--- src/rtl/mult_pkg.sv ---
// Shared definitions for the sequential radix-2 Booth multiplier:
// widths, FSM state encoding and Booth recoding of the multiplier bit pair.
package mult_pkg;

    localparam int WIDTH = 32;  // operand/result width, tied to add_circuit
    localparam int CNT_W = 6;   // iteration counter, must hold WIDTH

    localparam logic [1:0] S_IDLE = 2'd0;
    localparam logic [1:0] S_RUN  = 2'd1;
    localparam logic [1:0] S_DONE = 2'd2;

    typedef enum logic [1:0] {
        BOOTH_NOP = 2'd0,
        BOOTH_ADD = 2'd1,
        BOOTH_SUB = 2'd2
    } booth_op_t;

    // Radix-2 Booth recoding of {P[1], P[0]}: 01 adds M, 10 subtracts M.
    function automatic booth_op_t booth_decode(input logic [1:0] pair);
        case (pair)
            2'b01:   return BOOTH_ADD;
            2'b10:   return BOOTH_SUB;
            default: return BOOTH_NOP;
        endcase
    endfunction

endpackage

--- src/rtl/mult_booth_seq_add_circuit.sv ---
// add_circuit: 32-bit two's-complement adder with carry-in and signed
// overflow flag (carry into the MSB differs from carry out of it).
module add_circuit
    import mult_pkg::*;
(
    input  logic [WIDTH-1:0] i_a,
    input  logic [WIDTH-1:0] i_b,
    input  logic             i_cin,
    output logic [WIDTH-1:0] o_sum,
    output logic             o_overflow
);

    logic [WIDTH-1:0] w_low;   // bits [30:0] sum plus carry into the MSB
    logic [1:0]       w_high;  // MSB sum plus carry out

    assign w_low      = {1'b0, i_a[WIDTH-2:0]} + {1'b0, i_b[WIDTH-2:0]}
                      + {{(WIDTH-1){1'b0}}, i_cin};
    assign w_high     = {1'b0, i_a[WIDTH-1]} + {1'b0, i_b[WIDTH-1]}
                      + {1'b0, w_low[WIDTH-1]};
    assign o_sum      = {w_high[0], w_low[WIDTH-2:0]};
    assign o_overflow = w_high[1] ^ w_low[WIDTH-1];

endmodule

--- src/rtl/mult_booth_seq.sv ---
// mult_booth_seq: sequential radix-2 Booth signed multiplier, 32x32 -> low
// 32 bits plus an overflow exception. One Booth step per cycle through a
// single add_circuit; start pulse in, one-cycle ready pulse out.
module mult_booth_seq
    import mult_pkg::*;
(
    input  logic             clock,
    input  logic             ctrl_reset_n,
    input  logic             ctrl_MULT,
    input  logic [WIDTH-1:0] data_operandA,
    input  logic [WIDTH-1:0] data_operandB,
    output logic [WIDTH-1:0] data_result,
    output logic             data_exception,
    output logic             data_resultRDY,
    output logic             busy
);

    logic [1:0]       r_state;
    logic [CNT_W-1:0] r_cnt;
    logic [WIDTH-1:0] r_m;          // latched multiplicand
    logic [2*WIDTH:0] r_p;          // {upper, multiplier/low, booth bit}
    logic [WIDTH-1:0] r_result;
    logic             r_exception;
    logic             r_rdy;

    booth_op_t        w_op;
    logic [WIDTH-1:0] w_add_b;
    logic             w_cin;
    logic [WIDTH-1:0] w_sum;
    logic             w_ovf;
    logic [WIDTH-1:0] w_upper_next;
    logic             w_msb;
    logic [2*WIDTH:0] w_p_next;
    logic             w_exc;

    // Operand B and carry-in of the shared adder come from the Booth op:
    // subtraction is A + ~M + 1.
    assign w_op    = booth_decode(r_p[1:0]);
    assign w_add_b = (w_op == BOOTH_SUB) ? ~r_m : r_m;
    assign w_cin   = (w_op == BOOTH_SUB);

    add_circuit u_add (
        .i_a        (r_p[2*WIDTH:WIDTH+1]),
        .i_b        (w_add_b),
        .i_cin      (w_cin),
        .o_sum      (w_sum),
        .o_overflow (w_ovf)
    );

    // Booth step: optional add/sub into the upper half, then arithmetic
    // shift right. The shifted-in bit is the true 33-bit sign of the sum,
    // which keeps M = 0x80000000 correct.
    always_comb begin
        // NOTE: every combinational output gets a default first so no path
        // leaves it unassigned and infers a latch.
        w_upper_next = r_p[2*WIDTH:WIDTH+1];
        w_msb        = r_p[2*WIDTH];
        if (w_op != BOOTH_NOP) begin
            w_upper_next = w_sum;
            w_msb        = w_sum[WIDTH-1] ^ w_ovf;
        end
        w_p_next = {w_msb, w_upper_next, r_p[WIDTH:1]};
    end

    // Product fits in signed 32 bits only if the upper half is all copies
    // of bit 31 of the low result.
    assign w_exc = (r_p[2*WIDTH:WIDTH+1] != {WIDTH{r_p[WIDTH]}});

    // Control FSM and iteration counter; start wins over every transition.
    always_ff @(posedge clock or negedge ctrl_reset_n) begin
        // NOTE: sequential state uses non-blocking assignments so every
        // register samples pre-edge values, independent of statement order.
        if (!ctrl_reset_n) begin
            r_state <= S_IDLE;
            r_cnt   <= '0;
        end else if (ctrl_MULT) begin
            r_state <= S_RUN;
            r_cnt   <= '0;
        end else begin
            case (r_state)
                S_RUN: begin
                    r_cnt <= r_cnt + 1'b1;
                    if (r_cnt == CNT_W'(WIDTH - 1)) r_state <= S_DONE;
                end
                S_DONE:  r_state <= S_IDLE;
                default: r_state <= S_IDLE;
            endcase
        end
    end

    // Multiplicand latch and product register.
    always_ff @(posedge clock or negedge ctrl_reset_n) begin
        if (!ctrl_reset_n) begin
            r_m <= '0;
            r_p <= '0;
        end else if (ctrl_MULT) begin
            r_m <= data_operandA;
            r_p <= {{WIDTH{1'b0}}, data_operandB, 1'b0};
        end else if (r_state == S_RUN) begin
            r_p <= w_p_next;
        end
    end

    // Registered outputs; the DONE cycle publishes even if a new start
    // arrives on the same edge. Results hold until the next DONE.
    always_ff @(posedge clock or negedge ctrl_reset_n) begin
        if (!ctrl_reset_n) begin
            r_result    <= '0;
            r_exception <= 1'b0;
            r_rdy       <= 1'b0;
        end else begin
            r_rdy <= (r_state == S_DONE);
            if (r_state == S_DONE) begin
                r_result    <= r_p[WIDTH:1];
                r_exception <= w_exc;
            end
        end
    end

    assign data_result    = r_result;
    assign data_exception = r_exception;
    assign data_resultRDY = r_rdy;
    assign busy           = (r_state == S_RUN) || (r_state == S_DONE);

endmodule
--- config.mk ---
export PLATFORM = asap7
export DESIGN_NAME = mult_booth_seq
export DESIGN_NICKNAME = d
export VERILOG_FILES = /design/src/rtl/mult_pkg.sv /design/src/rtl/mult_booth_seq_add_circuit.sv /design/src/rtl/mult_booth_seq.sv
export SDC_FILE = /design/constraint.sdc
export NUM_CORES = 1
export LEC_CHECK = 0
export BUFFER_PORTS_ARGS = -buffer_cell BUFx2_ASAP7_75t_R
export CORE_UTILIZATION = 40
export CORNER = BC
export DETAILED_ROUTE_END_ITERATION = 6
export GPL_TIMING_DRIVEN = 0
export PLACE_DENSITY = 0.59
export SETUP_SLACK_MARGIN = 10.0
export SYNTH_ARGS = -nofsm -noshare
export SYNTH_HDL_FRONTEND = slang
export SYNTH_SLANG_ARGS = --single-unit
--- constraint.sdc ---
# times in ps, capacitances in fF
create_clock -name clock -period 375 [get_ports clock]
set_input_delay 37.5 -clock clock [delete_from_list [all_inputs] [get_ports clock]]
set_output_delay 37.5 -clock clock [all_outputs]
set_load 5 [all_outputs]
### Word-level counts from Yosys, hierarchy flattened

Index checks and enable logic that the tools add are counted.

| word-level totals | value |
|---|---|
| input bits | 67 |
| output and inout port bits | 35 |
| register bits | 139 |
| logic and storage cells | 40 |

| operators by class | value |
|---|---|
| eq/ne operators | 8 |
| add/subtract/negate cells | 5 |
| reduce and logical (&&, ||, !) cells | 5 |
| muxes and demuxes | 11 |
| bitwise gates (word level) | 3 |

Operator list:

| kind | count |
|---|---|
| $mux 65 | 2 |
| $mux 32 | 2 |
| $add 31x31->32 | 1 |
| $add 32x1->32 | 1 |
| $ne 32x32->1 | 1 |
| $not 32->32 | 1 |
| $mux 6 | 2 |
| $add 6x1->6 const B | 1 |
| $eq 2x2->1 const B | 3 |
| $eq 6x5->1 const B | 1 |
| $mux 2 | 3 |
| $reduce_bool 2->1 | 3 |
| $eq 2x1->1 const B | 2 |
| $pmux 2 s2 | 1 |
| $ne 3x3->1 const B | 1 |
| $add 1x1->2 | 1 |
| $add 2x1->2 | 1 |
| $reduce_and 2->1 | 1 |
| $xor 1x1->1 | 2 |
| $logic_or 1x1->1 | 1 |
| $mux 1 | 1 |

### Longest topological paths before layout

Gate-level depths: netlist of run 1.

| logic depth | value |
|---|---|
| word-level depth | 12 |
| gate-level depth with buffers | 16 |
| depth with buffers taken out | 13 |

### Modules after synthesis

A second synthesis of run 1 with hierarchy kept.

| second synthesis, totals | value |
|---|---|
| cell total of the unflattened synthesis | 978 |
| area total of the unflattened synthesis | 140.916 um2 |

Modules (own cells, without submodules):

| module | times used | area an instance (um2) | sequential area each (um2) | cells each |
|---|---|---|---|---|
| mult_booth_seq | 1 | 106.901 | 52.692 | 685 |
| add_circuit | 1 | 34.015 | 0.000 | 293 |

### Worst setup path before layout of run 1

Ideal clock, no wire load.

| path | value |
|---|---|
| kind | register to register |
| start point | reg r_p[0] |
| end point | reg r_p[52] |
| slack | -16.1 ps |
| clock period less this slack | 391.1 ps |
| buffers on the path | 4 |
| data required time | 360.1 ps |
| arrival | 376.2 ps |
| cell stages (with the launch flop) | 17 |
| library setup time | 14.9 ps |
| path through | DFFASRHQNx1 -> BUFx3 -> AND2x2 -> BUFx3 -> BUFx4f -> BUFx2 -> XNOR2x2 -> FAx1 -> INVx1 -> OA211x2 -> AOI22x1 -> OA211x2 -> OA211x2 -> OA21x2 -> XNOR2x1 -> AND4x1 -> AO221x1 |

| between the ends | value |
|---|---|
| cells in the longest elaborated chain, start to end | 9 |
| elaborated cells between the ends (all ways) | 11 |
| classes of those cells | 2 x add/sub; 3 x eq/ne; 5 x mux; 1 x reduce/logical |

RTL lines:

| element | RTL line | RTL |
|---|---|---|
| start: declaration | mult_booth_seq.sv:21 | `logic [2*WIDTH:0] r_p;` |
| start signal: assignment | mult_booth_seq.sv:98 | `r_p <= {{WIDTH{1'b0}}, data_operandB, 1'b0};` |
| start signal: assignment | mult_booth_seq.sv:100 | `r_p <= w_p_next;` |
| $eq 2x2->1 / $eq 2x1->1 (equally long branches) | mult_pkg.sv:20 | `case (pair)` |
| $pmux 2 s2 (*) | mult_pkg.sv:20 |  |
| $eq 2x2->1 | mult_booth_seq.sv:39, mult_booth_seq.sv:40 |  |
| $mux 32 | mult_booth_seq.sv:39 | `assign w_add_b = (w_op == BOOTH_SUB) ? ~r_m : r_m;` |
| $add 31x31->32 | mult_booth_seq_add_circuit.sv:16 | `assign w_low = {1'b0, i_a[WIDTH-2:0]} + {1'b0, i_b[WIDTH-2:0]}` |
| $add 32x1->32 | mult_booth_seq_add_circuit.sv:17 | `+ {{(WIDTH-1){1'b0}}, i_cin};` |
| $mux 32 (*) | mult_booth_seq.sv:58 | `if (w_op != BOOTH_NOP) begin` |
| $mux 65 (*) | mult_booth_seq.sv:99 | `end else if (r_state == S_RUN) begin` |
| $mux 65 (*) | mult_booth_seq.sv:96 | `end else if (ctrl_MULT) begin` |

Every way passes the cells marked *; elsewhere a longest branch is shown, timed or not. The select of a mux whose other input is x is not followed.
A chain may end at the register's enable or synchronous reset.

### Worst setup path after layout of run 1

| path | value |
|---|---|
| start point | reg r_p[1] |
| end point | reg r_p[62] |

Same word-level chain as after synthesis.

==> results.txt, run 1 <==
The run finished with clean final reports. The die covers 522 um^2. At the end of routability-driven placement, the weighted congestion stood at 0.625. The final core utilization came out at 49.2%. The number of violations of the max-capacitance limit came out at 0. The worst setup skew after layout came out at 6.18 ps.

The maximum number of pins on one net before global-route repair is 51. The storage element area came out at 52.7 um^2. The first detailed-routing pass ran for 4 iterations. The fraction of synthesis flops using an asynchronous set or reset pin came out at 100%.

The critical path goes through INVx2 > BUFx3 > BUFx6f > NAND2x1 > BUFx2 > BUFx2 > XNOR2x2 > OR4x1 > OAI21x1 > OA21x2 > AO221x1 > XNOR2x2 > AO21x1. The length of routed wiring on M2 is 2.01 mm. The number of instances in the placed design came out at 1,732. The remaining antenna violation count after routing is 0.

The worst slack after detailed placement is -31.3 ps. At the pin with the least slew margin, the transition time is 139 ps. The cell leakage power came out at 0.122 uW. After synthesis, the cell types taking the most area are DFFASRHQNx1_ASAP7_75t_R, AO21x1_ASAP7_75t_R, XNOR2x2_ASAP7_75t_R, OA21x2_ASAP7_75t_R, OA211x2_ASAP7_75t_R.

The share of the yosys chip area belonging to registers is 30.3%. The worst-case clock buffer depth is 2. The total number of placement rows is 76.

The kind of path behind the tightest hold check is primary input to register. The peak fanout along the critical path came out at 10. The remaining max-slew budget at the tightest pin is 56.5%.

The final-report max-slew violation count came out at 0. The number of standard cells in the final layout excluding fillers is 1,915. The kind of end point of the critical path is a register.

Net switching is 40.8% of the power. The cell count after synthesis is 1,339. The final cycle utilization of the critical path came out at 96.3%. TritonCTS built the clock tree. The deepest level of the CTS H-tree came out at 4. The number of filler instances in the final layout came out at 2,306.

Once the floorplan was initialized, standard cells occupied 40.7% of the core. The wire length on M4 is 483 um. The final number of setup-violating endpoints is 0. The root buffer cell is BUFx4_ASAP7_75t_R. The least setup slack across all paths after layout came out at 13.9 ps. The number of global-route vias before repair is 13,300. Of all cell types, the one taking the most synthesized area is DFFASRHQNx1_ASAP7_75t_R. The worst path needs 361 ps of the cycle, external delays included. On the critical path the largest part of the delay comes from buffers and inverters. The element type at the critical path start is a register. The core region area came out at 427 um^2. The number of nets in the final layout is 1,818. The post-route standard cell area excluding fillers came out at 210 um^2. The overall power consumption is 2420 uW. Detailed routing inserted a total of 15,200 vias. The total wirelength of the detailed-routed design is 5.17 mm. The total global routing track utilization came out at 11.8%.

The horizontal die dimension is 22.8 um. The height of the die is 22.8 um. The DRC violation count after routing is 0. Detailed placement finished with a half-perimeter wire length of 3.72 mm.

The clock transition time at the flip-flop clock pins of the worst setup and hold paths came out at 15 ps. The critical path contains buffers and inverters numbering 5 combined. The net switching power came out at 987 uW. IR analysis of the VDD net gives a maximum drop of 0.00352 V. The largest individual stage delay along the critical path comes from the cell DFFASRHQNx1_ASAP7_75t_R.

Timing would allow up to 2.77 GHz. STA puts the critical path data required time at 426 ps. The portion of total power attributed to sequential cells came out at 21.1%. Power spread over the standard cell area amounts to 11,500 mW/mm^2. During I/O placement, the number of pins put on the boundary was 102. The clock network fraction of design power is 23.5%. The multi-input combinational cell area came out at 106 um^2. The vias per cell is 7.95.

The type of the worst setup path is register to register. The count of buffers added on input and output ports is 101. The Yosys warning count is 1. The hold violation total from the final report came out at 0. The signal arrival time at the worst endpoint came out at 412 ps. The later pin in the worst-skew pair is clocked with a latency of 69 ps. Setup repair after global routing could not meet its margin everywhere. The layout overhead on the synthesized area is 20.8%. The area share of the largest cell type after synthesis is 30.3%.

The number of CTS-inserted buffers is 17. The post-synthesis average cell area came out at 0.130 um^2. The final routed wire length divided by cell count came out at 2.70 um. Counting flops and latches in the post-synthesis netlist gives 139. The number of clock sinks is 139.

In the synthesized netlist the dominant register cell turns out to be DFFASRHQNx1_ASAP7_75t_R. The internal power of the cells totals 1430 uW. The total standard cell area after synthesis is 174 um^2. The first-iteration detailed-routing DRC count is 370. The share of final-layout standard cells stronger than drive strength 1 is 44.5%. Summed over all layers, the global routing overflow is 0. On the worst path, the slowest cell contributes a delay of 54 ps. The netlist uses 46 different library cells. The first global-routing pass estimated 7.66 mm of wire. The routed length on M3 is 2.54 mm. The antenna diode instance count came out at 0. The share of total power in combinational logic came out at 55.3%. The standard cell area after detailed placement came out at 193 um^2.
## sequential cells by signal, indices dropped and copies added (netlist names)
name,cells
r_state,2
data_result,32
data_resultRDY,1
r_p,65
r_cnt,6
r_m,32
data_exception,1
## cells by family (layout without fill, tap and decap cells)
logic type      after synthesis  after routing  synth area share [%]
other cells                   1            139                0.0252
flops                       139            139                  30.3
buf+inv                     247            533                  8.66
compound gates              461            461                  30.3
simple gates                379            379                  20.2
fa+ha+maj                     4              4                 0.344
xor+xnor                    108            108                  10.1
## routing by layer
metal	track usage (%)	part of all wire, %
M4	3.02	9.3
M6	0	0
M3	23.5	49
M7	0	0
M2	28.3	39
M5	2.84	2.6
## power groups by stage
stage / Sequential [uW] / Clock [uW] / Combinational [uW]
finish: 511 / 569 / 1340
global route: 514 / 600 / 1380
CTS: 511 / 579 / 1320
detailed placement: 520 / 0 / 1270
global placement: 522 / 0 / 1270
floorplan: 513 / 0 / 1120
## cell type report
| cell class | count | share of cell area, % |
|---|---|---|
| plain buffers | 115 | 4.46 |
| repair buffers | 256 | 9.22 |
| clock buffers | 17 | 1.60 |
| inverters | 130 | 2.73 |
| clock inverters | 15 | 1.35 |
| well taps | 152 | 2.11 |
| tie cells | 139 | 2.90 |
| flip-flops and latches | 139 | 25.1 |
| multi-input cells | 952 | 50.5 |
## final timing paths
path / from / endpoint / slack, ps / cells after the start
max: r_p[1] / r_p[62] / 14 / 13
min: data_operandA[21] / r_m[21] / 5 / 4
max reg2reg: r_p[1] / r_p[62] / 14 / 13
min reg2reg: data_exception / data_exception / 40 / 1
max in group asynchronous: ctrl_reset_n / data_result[27] / 299 / 4
min in group asynchronous: ctrl_reset_n / r_cnt[0] / 10 / 4
## through the flow
step / TNS (ps) / hold slack [ps]
after floorplan: 0 / 20.6
after global placement: -209 / 39.6
after detailed placement: -229 / 39.9
after CTS: 0 / 0.333
after global routing: 0 / 0.144
final: 0 / 5.49
## Yosys cell counts (10+ instances only)
cell / number
AND3x1_ASAP7_75t_R: 39
NOR2x1_ASAP7_75t_R: 41
OA21x2_ASAP7_75t_R: 83
OAI21x1_ASAP7_75t_R: 17
OAI22x1_ASAP7_75t_R: 13
NAND2x1_ASAP7_75t_R: 48
DFFASRHQNx1_ASAP7_75t_R: 139
AND4x1_ASAP7_75t_R: 27
AO32x1_ASAP7_75t_R: 12
AND2x2_ASAP7_75t_R: 63
AO21x1_ASAP7_75t_R: 167
XNOR2x1_ASAP7_75t_R: 10
OR3x1_ASAP7_75t_R: 68
AOI211x1_ASAP7_75t_R: 10
INVx1_ASAP7_75t_R: 127
OA211x2_ASAP7_75t_R: 62
AOI21x1_ASAP7_75t_R: 13
OR2x2_ASAP7_75t_R: 29
BUFx2_ASAP7_75t_R: 99
XNOR2x2_ASAP7_75t_R: 65
AO221x1_ASAP7_75t_R: 16
XOR2x2_ASAP7_75t_R: 32
AO22x1_ASAP7_75t_R: 18
OR4x1_ASAP7_75t_R: 43
## timing repair
action,in CTS,in global routing
setup endpoints to repair,13,10
pin swaps,7,11
endpoints found under the hold margin,103,10
setup buffers,9,3
gates resized for setup,2,2
hold buffers,131,10
## placed cells by master (no fill, tap or decap), drive strengths merged, types with 5 or more instances in the layout
master / count
BUF: 388
AO21: 167
DFFASRHQN: 139
TIEHI: 139
INV: 139
OA21: 83
XNOR2: 75
OR3: 68
AND2: 63
OA211: 62
NAND2: 48
OR4: 43
NOR2: 41
AND3: 39
XOR2: 33
OR2: 29
AND4: 27
AO22: 18
OAI21: 17
AO221: 16
AOI21: 13
OAI22: 13
AO32: 12
AOI211: 10
AO211: 8
OR5: 8
OA22: 8
AOI22: 7
OA222: 7
OA33: 7
OA31: 6
CKINVDC: 6
AND5: 5
## worst reg2reg max path, stage delays in order (launching register included)
cell and delay [ps]:
DFFASRHQNx1_ASAP7_75t_R 54, INVx2_ASAP7_75t_R 12, BUFx3_ASAP7_75t_R 17, BUFx6f_ASAP7_75t_R 18, NAND2x1_ASAP7_75t_R 16, BUFx2_ASAP7_75t_R 34
BUFx2_ASAP7_75t_R 38, XNOR2x2_ASAP7_75t_R 39, OR4x1_ASAP7_75t_R 30, OAI21x1_ASAP7_75t_R 10, OA21x2_ASAP7_75t_R 20, AO221x1_ASAP7_75t_R 23
XNOR2x2_ASAP7_75t_R 22, AO21x1_ASAP7_75t_R 13
Power figures use the tool's default switching activity.
==> run 2, diff against run 1 <==
- PLACE_DENSITY: 0.59 -> 0.6
- SYNTH_HIERARCHICAL: not set -> 1
- SYNTH_MINIMUM_KEEP_SIZE: not set -> 0
==> run 2 against run 1 <==
  * Register-to-register slack worse by 16 ps
  * Hold slack better by 0.49 ps
  * Sequential power is 19% higher
  * Power is 5.9% higher
  * The flow now finishes with violations (negative setup slack)
  * Clock power is 3% higher
  * Sequential share of layout area is 4.7 points higher
  * Largest power group unchanged
  * Non-clock buffer count is 61 lower
==> results.txt, run 2 <==
The flow ran to the end, but the final reports show violations. The checks that failed: negative setup slack. The number of nets in the final layout came out at 1,458 (-20%). The initial cell density of the core is 40.4% (-0.35 points). The critical path data required time came out at 421 ps (-5 ps). The xor/xnor share of the synthesized area came out at 10.8% (+0.78 points).

The total number of placement rows came out at 69 (-9.2%). The hold violation total from the final report came out at 0 (unchanged). The final number of setup-violating endpoints came out at 2 (+2). The top cell type by total area after synthesis is DFFASRHQNx1_ASAP7_75t_R. The placed wire-length estimate after detailed placement came out at 2.28 mm (-39%). STA classifies the critical path startpoint as a register.

The number of filler instances in the final layout is 1,866 (-19%). The layout overhead on the synthesized area came out at 25.6%. The signal arrival time at the worst endpoint came out at 423 ps (+11 ps). The worst slack on hold paths is 5.98 ps (+0.490 ps). The worst setup skew after layout is 6.36 ps (+0.179 ps). The primary flip-flop cell chosen by synthesis mapping is DFFASRHQNx1_ASAP7_75t_R. The total of flip-flops plus latches after synthesis came out at 139 (unchanged). The storage element area was 52.7 um^2 (unchanged).

The deepest level of the CTS H-tree came out at 4 (unchanged). The post-synthesis average cell area came out at 0.144 um^2 (+11%). The worst-case clock buffer depth came to 2 (unchanged). The synthesized-area fraction occupied by ao, oa, aoi and oai cells was 24.5% (-5.9 points). The via count is 10,600 (-30%). The number of flip-flops in the largest register is 65 (unchanged). The multi-input combinational cell area came out at 80.5 um^2 (-24%).

In the post-synthesis netlist, the cell with the most instances is DFFASRHQNx1_ASAP7_75t_R. The final-report max-slew violation count is 0 (unchanged). The full die area came out at 431 um^2 (-17%). After synthesis, the most frequently instantiated cells are DFFASRHQNx1_ASAP7_75t_R, AO21x1_ASAP7_75t_R, INVx1_ASAP7_75t_R.

The count of different cell masters after synthesis was 43 (-6.5%). The fraction of synthesis flops using an asynchronous set or reset pin came out at 100% (unchanged). The top-level I/O count is 102 (unchanged).

The highest ir drop seen on vdd was 0.00433 V (+23%). After synthesis, the largest family of logic cells by area is compound AO/OA/AOI/OAI gates. The horizontal die dimension is 20.8 um (-9.1%). The DRC violation count after routing came out at 0 (unchanged). The type of the worst setup path is register to register. The share of final-layout standard cells stronger than drive strength 1 came to 45.4% (+0.89 points).

The maximum number of pins on one net before global-route repair came out at 53 (+3.9%). The final period demand of the worst path is 377 ps (+15.9 ps). The total standard cell area after synthesis is 141 um^2 (-19%). The core region area came out at 349 um^2 (-18%). The peak fanout along the critical path came out at 5 (-5). The vias per cell came out at 6.91 (-13%). The total global routing overflow came out at 0 (unchanged). The final routed wire length divided by cell count came to 2.04 um (-24%). The library cells used most frequently in the layout, excluding fill and tap cells, are BUFx2_ASAP7_75t_R, DFFASRHQNx1_ASAP7_75t_R, TIEHIx1_ASAP7_75t_R. In this run the clock root is driven by a BUFx4_ASAP7_75t_R. The area share of the largest cell type after synthesis was 37.4% (+7.1 points). The final cycle utilization of the critical path came to 101% (+4.2 points).

The first-iteration detailed-routing DRC count came out at 294 (-21%). The final weighted congestion in routability-driven placement is 0.569 (-8.9%). The synthesized-area fraction occupied by adder cells is 2.90% (+2.6 points). The clock insertion delay at the later pin of the skew report is 65 ps (-4 ps). The number of stages on the worst hold path was 3 (-1). The remaining max-slew budget at the tightest pin came out at 67.1% (+11 points). The register with the most flip-flops is r_p. The Yosys warning count came out at 33 (+32). After synthesis, the cell types taking the most area are DFFASRHQNx1_ASAP7_75t_R, AOI211x1_ASAP7_75t_R, AO21x1_ASAP7_75t_R, XNOR2x2_ASAP7_75t_R, XOR2x2_ASAP7_75t_R. The height of the die came out at 20.8 um (-9.1%).

The kind of end point of the critical path is a register. The least setup slack across all paths after layout is -1.93 ps (-15.9 ps). The share of the yosys chip area belonging to registers came to 37.4% (+7.1 points). The area fraction in and, or, nand and nor cells after synthesis came out at 18.5% (-1.7 points).

Setup repair after global routing could not meet its margin everywhere. The number of global-route vias before repair came out at 10,100 (-24%). The achievable clock frequency came out at 2.65 GHz (-4.2%).

The number of clock sinks came to 139 (unchanged). The number of CTS-inserted buffers came out at 17 (unchanged). The antenna diode instance count is 0 (unchanged). The number of buffers inserted by port buffering came to 100 (-0.99%). Leaving out fill and tap cells, the most frequent cell in the layout is BUFx2_ASAP7_75t_R.

The clock transition time at the flip-flop clock pins of the worst setup and hold paths is 12 ps (-2 ps). The number of violations of the max-capacitance limit is 0 (unchanged). The total negative setup slack came to -2.17 ps (-2.17 ps). The wire length of the first global-routing pass is 5.02 mm (-35%). The detailed-routing iteration count for the pre-antenna-repair pass is 4 (unchanged).

TritonCTS built the clock tree. The areal power density over the cells is 14,500 mW/mm^2 (+26%). The remaining antenna violation count after routing came to 0 (unchanged). The actual slew at the worst max-slew pin is 105 ps (-33.8 ps). The number of cells traversed by the worst register-to-register path is 16 (+3). The worst hold path belongs to the class primary input to register. The cell count after synthesis came out at 978 (-27%).

The cell leakage power came out at 0.0976 uW (-20%). The total wirelength of the detailed-routed design came out at 3.15 mm (-39%). The total global routing track utilization came to 8.96% (-2.9 points).
==> run 2: repair_timing <==
action / CTS / global route
hold buffers: 128 / 0
endpoints found under the hold margin: 114 / 0
setup endpoints to repair: 21 / 18
pin swaps: 9 / 31
setup buffers: 9 / 15
resized for setup: 3 / 15
==> run 2: final cells by class <==
type	instances	share of cell area (%)
Clock inverter	10	0.659
Tie cell	139	3.44
Inverter	85	2.13
Tap cell	138	2.27
Timing Repair Buffer	254	11.1
Clock buffer	22	2.41
Sequential cell	139	29.8
Multi-Input combinational cell	697	45.5
Buffer	56	2.70
==> run 2: logic make-up after synthesis <==
family,after synthesis
AOI/OAI and AO/OA,283
xor gates and xnor gates,95
other,1
DFF,139
adders and majority gates,30
and+or+nand+nor,289
buffers and inverters,141
==> run 2: worst paths after layout <==
check,from,slack (ps),endpoint
max,r_p[1],-2,r_p[60]
min,data_operandB[31],6,r_p[32]
max reg2reg,r_p[1],-2,r_p[60]
min reg2reg,data_result[19],49,data_result[19]
max in group asynchronous,ctrl_reset_n,296,r_p[18]
min in group asynchronous,ctrl_reset_n,10,r_m[16]
==> run 2: worst max-delay path, cell delays in order, from the launching register on <==
cell and delay, ps:
DFFASRHQNx1_ASAP7_75t_R 46, INVx2_ASAP7_75t_R 10, AND2x4_ASAP7_75t_R 18, XNOR2x2_ASAP7_75t_R 28, FAx1_ASAP7_75t_R 17, INVx1_ASAP7_75t_R 16, FAx1_ASAP7_75t_R 19, INVx1_ASAP7_75t_R 12
AO221x1_ASAP7_75t_R 25, AO32x2_ASAP7_75t_R 33, OA21x2_ASAP7_75t_R 22, AO31x2_ASAP7_75t_R 20, AO21x1_ASAP7_75t_R 18, XOR2x2_ASAP7_75t_R 26, NAND2x1_ASAP7_75t_R 6, OA211x2_ASAP7_75t_R 27
AOI211x1_ASAP7_75t_R 11
==> run 2: metal layers <==
metal  wire [um]  global-route usage (%)
M7             0                       0
M6             0                       0
M5            62                    1.75
M4           234                    2.51
M3          1600                    18.8
M2          1250                    20.5
==> run 2: where the power goes <==
group / leakage (uW) / switching (uW) / total (uW) / internal (uW)
combinational: 0.0774 / 613 / 1370 / 752
sequential: 0.0155 / 92.6 / 609 / 516
clock: 0.00475 / 254 / 587 / 333
==> run 2: per-stage QoR <==
step / worst slack [ps] / power [uW] / instances / utilization [%] / instance area (um^2)
6_report: -1.93 / 2560 / 1540 / 50.7 / 177
5_1_grt: -12.7 / 2650 / 1540 / 50.7 / 177
4_1_cts: -5.53 / 2530 / 1526 / 50.1 / 175
3_5_place_dp: -33.8 / 1900 / 1357 / 45.6 / 159
3_3_place_gp: -33.0 / 1890 / 1354 / 45.4 / 158
2_1_floorplan: 7.00 / 1750 / 1116 / - / 147
==> run 3, diff against run 2 <==
- CORE_ASPECT_RATIO: not set -> 0.8
- clock period: 375 -> 330 ps (I/O delays scaled with it)
==> run 3 against run 2 <==
  * The flow still finishes with violations (negative setup slack)
  * Design area up 2.9%
  * Flip-flop and latch count unchanged
  * Via count up 3.7%
  * Sequential power up 14%
  * Core utilization up 2.1 points
  * Global-route usage up 0.26 points
  * Critical path type unchanged
==> results.txt, run 3 (synthesized netlist as in run 2, its figures left out) <==
The number of buffer and inverter stages on the critical path was 3 (unchanged). The worst slack on hold paths is 1.26 ps (-4.72 ps). The number of CTS-inserted buffers is 17 (unchanged). The horizontal die dimension was 23.0 um (+11%). The signal arrival time at the worst endpoint is 423 ps (about the same). STA classifies the critical path startpoint as a register.

The checks that failed: negative setup slack. The cell with the largest stage delay on the worst path is DFFASRHQNx1_ASAP7_75t_R. The kind of end point of the critical path is a register. The top-level I/O count is 102 (unchanged). The cell leakage power is 0.102 uW (+4.5%). The first-iteration detailed-routing DRC count is 244 (-17%). The standard cell area after detailed placement is 159 um^2 (-0.48%). The vias per cell came to 7.00 (+1.3%).

The largest delay contributor family on the critical path is compound AO/OA/AOI/OAI gates. The full die area came out at 432 um^2 (+0.10%). The library cells used most frequently in the layout, excluding fill and tap cells, are BUFx2_ASAP7_75t_R, DFFASRHQNx1_ASAP7_75t_R, TIEHIx1_ASAP7_75t_R.

The highest ir drop seen on vdd came out at 0.00592 V (+37%). The flow ran to the end, but the final reports show violations. The worst setup skew after layout is 4.19 ps (-2.17 ps). The hold violation total from the final report came to 0 (unchanged).

The height of the die is 18.8 um (-9.5%). The final cycle utilization of the critical path was 114% (+13 points). The remaining antenna violation count after routing is 0 (unchanged). The achievable clock frequency came out at 2.66 GHz (+0.20%).

The signal on the critical path passes through INVx2 > AND2x4 > XNOR2x2 > FAx1 > INVx1 > FAx1 > INVx1 > AO221x1 > AO32x2 > OA21x2 > AO31x2 > AO21x1 > XOR2x2 > NAND2x1 > OA211x2 > AOI211x1. The worst slack after detailed placement came to -71.8 ps (-38.0 ps). The antenna diode instance count came out at 0 (unchanged). The least setup slack across all paths after layout came to -46.2 ps (-44.2 ps). The deepest level of the CTS H-tree is 4 (unchanged). The remaining max-slew budget at the tightest pin came out at 52.6% (-14 points). The initial cell density of the core is 40.8% (+0.47 points). The overall power consumption is 3050 uW (+19%). The total global routing overflow was 0 (unchanged). The via count came out at 11,000 (+3.7%).

The number of clock sinks was 139 (unchanged). r_p holds more flip-flops than any other register. The final-report max-slew violation count is 0 (unchanged). The delay of the slowest cell on the worst path came out at 46 ps (about the same). The clock insertion delay at the later pin of the skew report came to 64 ps (about the same). The number of violations of the max-capacitance limit is 0 (unchanged).

The total global routing track utilization came to 9.22% (+0.26 points). The final routed wire length divided by cell count is 2.06 um (+1.0%). The critical path data required time came to 377 ps (-44 ps).

The worst setup path is of the register to register kind. TritonCTS built the clock tree. Setup repair after global routing could not meet its margin everywhere.

The areal power density over the cells came to 16,800 mW/mm^2 (+16%). The kind of path behind the tightest hold check is primary input to asynchronous set/reset pin. The maximum number of pins on one net before global-route repair is 56 (+5.7%). The placed wire-length estimate after detailed placement is 2.32 mm (+1.7%).

The root buffer cell is BUFx4_ASAP7_75t_R. The DRC violation count after routing came out at 0 (unchanged). The clock transition time at the flip-flop clock pins of the worst setup and hold paths is 13 ps (about the same). The number of flip-flops in the largest register is 65 (unchanged).

The share of final-layout standard cells stronger than drive strength 1 is 47.4% (+2.0 points). Leaving out fill and tap cells, the most frequent cell in the layout is BUFx2_ASAP7_75t_R. The final weighted congestion in routability-driven placement came out at 0.557 (-2.1%). The number of global-route vias before repair is 10,200 (+1.1%).

The total number of placement rows is 61 (-12%). The final period demand of the worst path was 376 ps (-0.754 ps). The total wirelength of the detailed-routed design is 3.26 mm (+3.4%).

The worst-case clock buffer depth is 2 (unchanged). The post-route standard cell area excluding fillers came out at 182 um^2 (+2.9%). The detailed-routing iteration count for the pre-antenna-repair pass was 4 (unchanged). The core region area came out at 345 um^2 (-1.1%).

The number of nets in the final layout came out at 1,511 (+3.6%). The number of buffers inserted by port buffering came out at 100 (unchanged). The layout overhead on the synthesized area came out at 29.3%. The slack of the worst reg-to-reg path came out at -46 ps (-44 ps). The wire length of the first global-routing pass came to 5.10 mm (+1.6%).

The actual slew at the worst max-slew pin came out at 152 ps (+46.3 ps). The peak fanout along the critical path came out at 5 (unchanged). The final number of setup-violating endpoints came out at 23 (+21).
## run 3: worst paths after layout
path,cells past startpoint,from,to
min reg2reg,2,data_result[13],data_result[13]
min in group clock,4,data_operandB[16],r_p[17]
max,16,r_p[1],r_p[56]
max reg2reg,16,r_p[1],r_p[56]
max in group asynchronous,4,ctrl_reset_n,r_p[31]
min,3,ctrl_reset_n,r_m[11]
## run 3: layout make-up
cell class / instances / area [um^2]
inverter: 85 / 3.78
tie: 139 / 6.08
multi-input combinational: 697 / 80.9
tap: 122 / 3.56
fill: 1833 / 163
clock buffer: 23 / 4.39
timing repair buffer: 307 / 24.3
clock inverter: 9 / 1.52
buffer: 56 / 4.93
sequential: 139 / 52.7
## run 3: through the flow
step,util (%),setup TNS (ps),std cells
global route,52.8,-975,1577
finish,52.8,-750,1577
floorplan,-,-362,1116
detailed placement,45.9,-1007,1340
CTS,52.2,-648,1554
global placement,45.8,-980,1338
## run 3: worst reg2reg max path, stage by stage, from the launching register on
cell and delay, ps:
DFFASRHQNx1_ASAP7_75t_R 46, INVx2_ASAP7_75t_R 10, AND2x4_ASAP7_75t_R 18, XNOR2x2_ASAP7_75t_R 28, FAx1_ASAP7_75t_R 16, INVx1_ASAP7_75t_R 18, FAx1_ASAP7_75t_R 22, INVx1_ASAP7_75t_R 12
AO221x1_ASAP7_75t_R 24, AO32x2_ASAP7_75t_R 34, OA21x2_ASAP7_75t_R 26, AO31x2_ASAP7_75t_R 18, AO21x1_ASAP7_75t_R 17, XOR2x2_ASAP7_75t_R 25, NAND2x1_ASAP7_75t_R 7, OA211x2_ASAP7_75t_R 27
AOI211x1_ASAP7_75t_R 11
## run 3: where the power goes
group          internal, uW  switching [uW]
sequential              587             105
combinational           954             729
clock                   388             291
total                  1930            1130
## run 3: what timing repair did
action,CTS,global route
endpoints found under the setup margin,26,26
setup buffers,51,16
hold endpoints to repair,104,8
cloned,1,0
hold buffers,131,8
pin swaps,49,45
resized for setup,28,2
## run 3: per-layer routing
metal	share of wire (%)	wire, um	track usage (%)
M7	0	0	0
M4	7.0	228	2.14
M5	2.6	84	1.96
M2	44	1450	24.0
M6	0	0	0
M3	46	1490	17.2
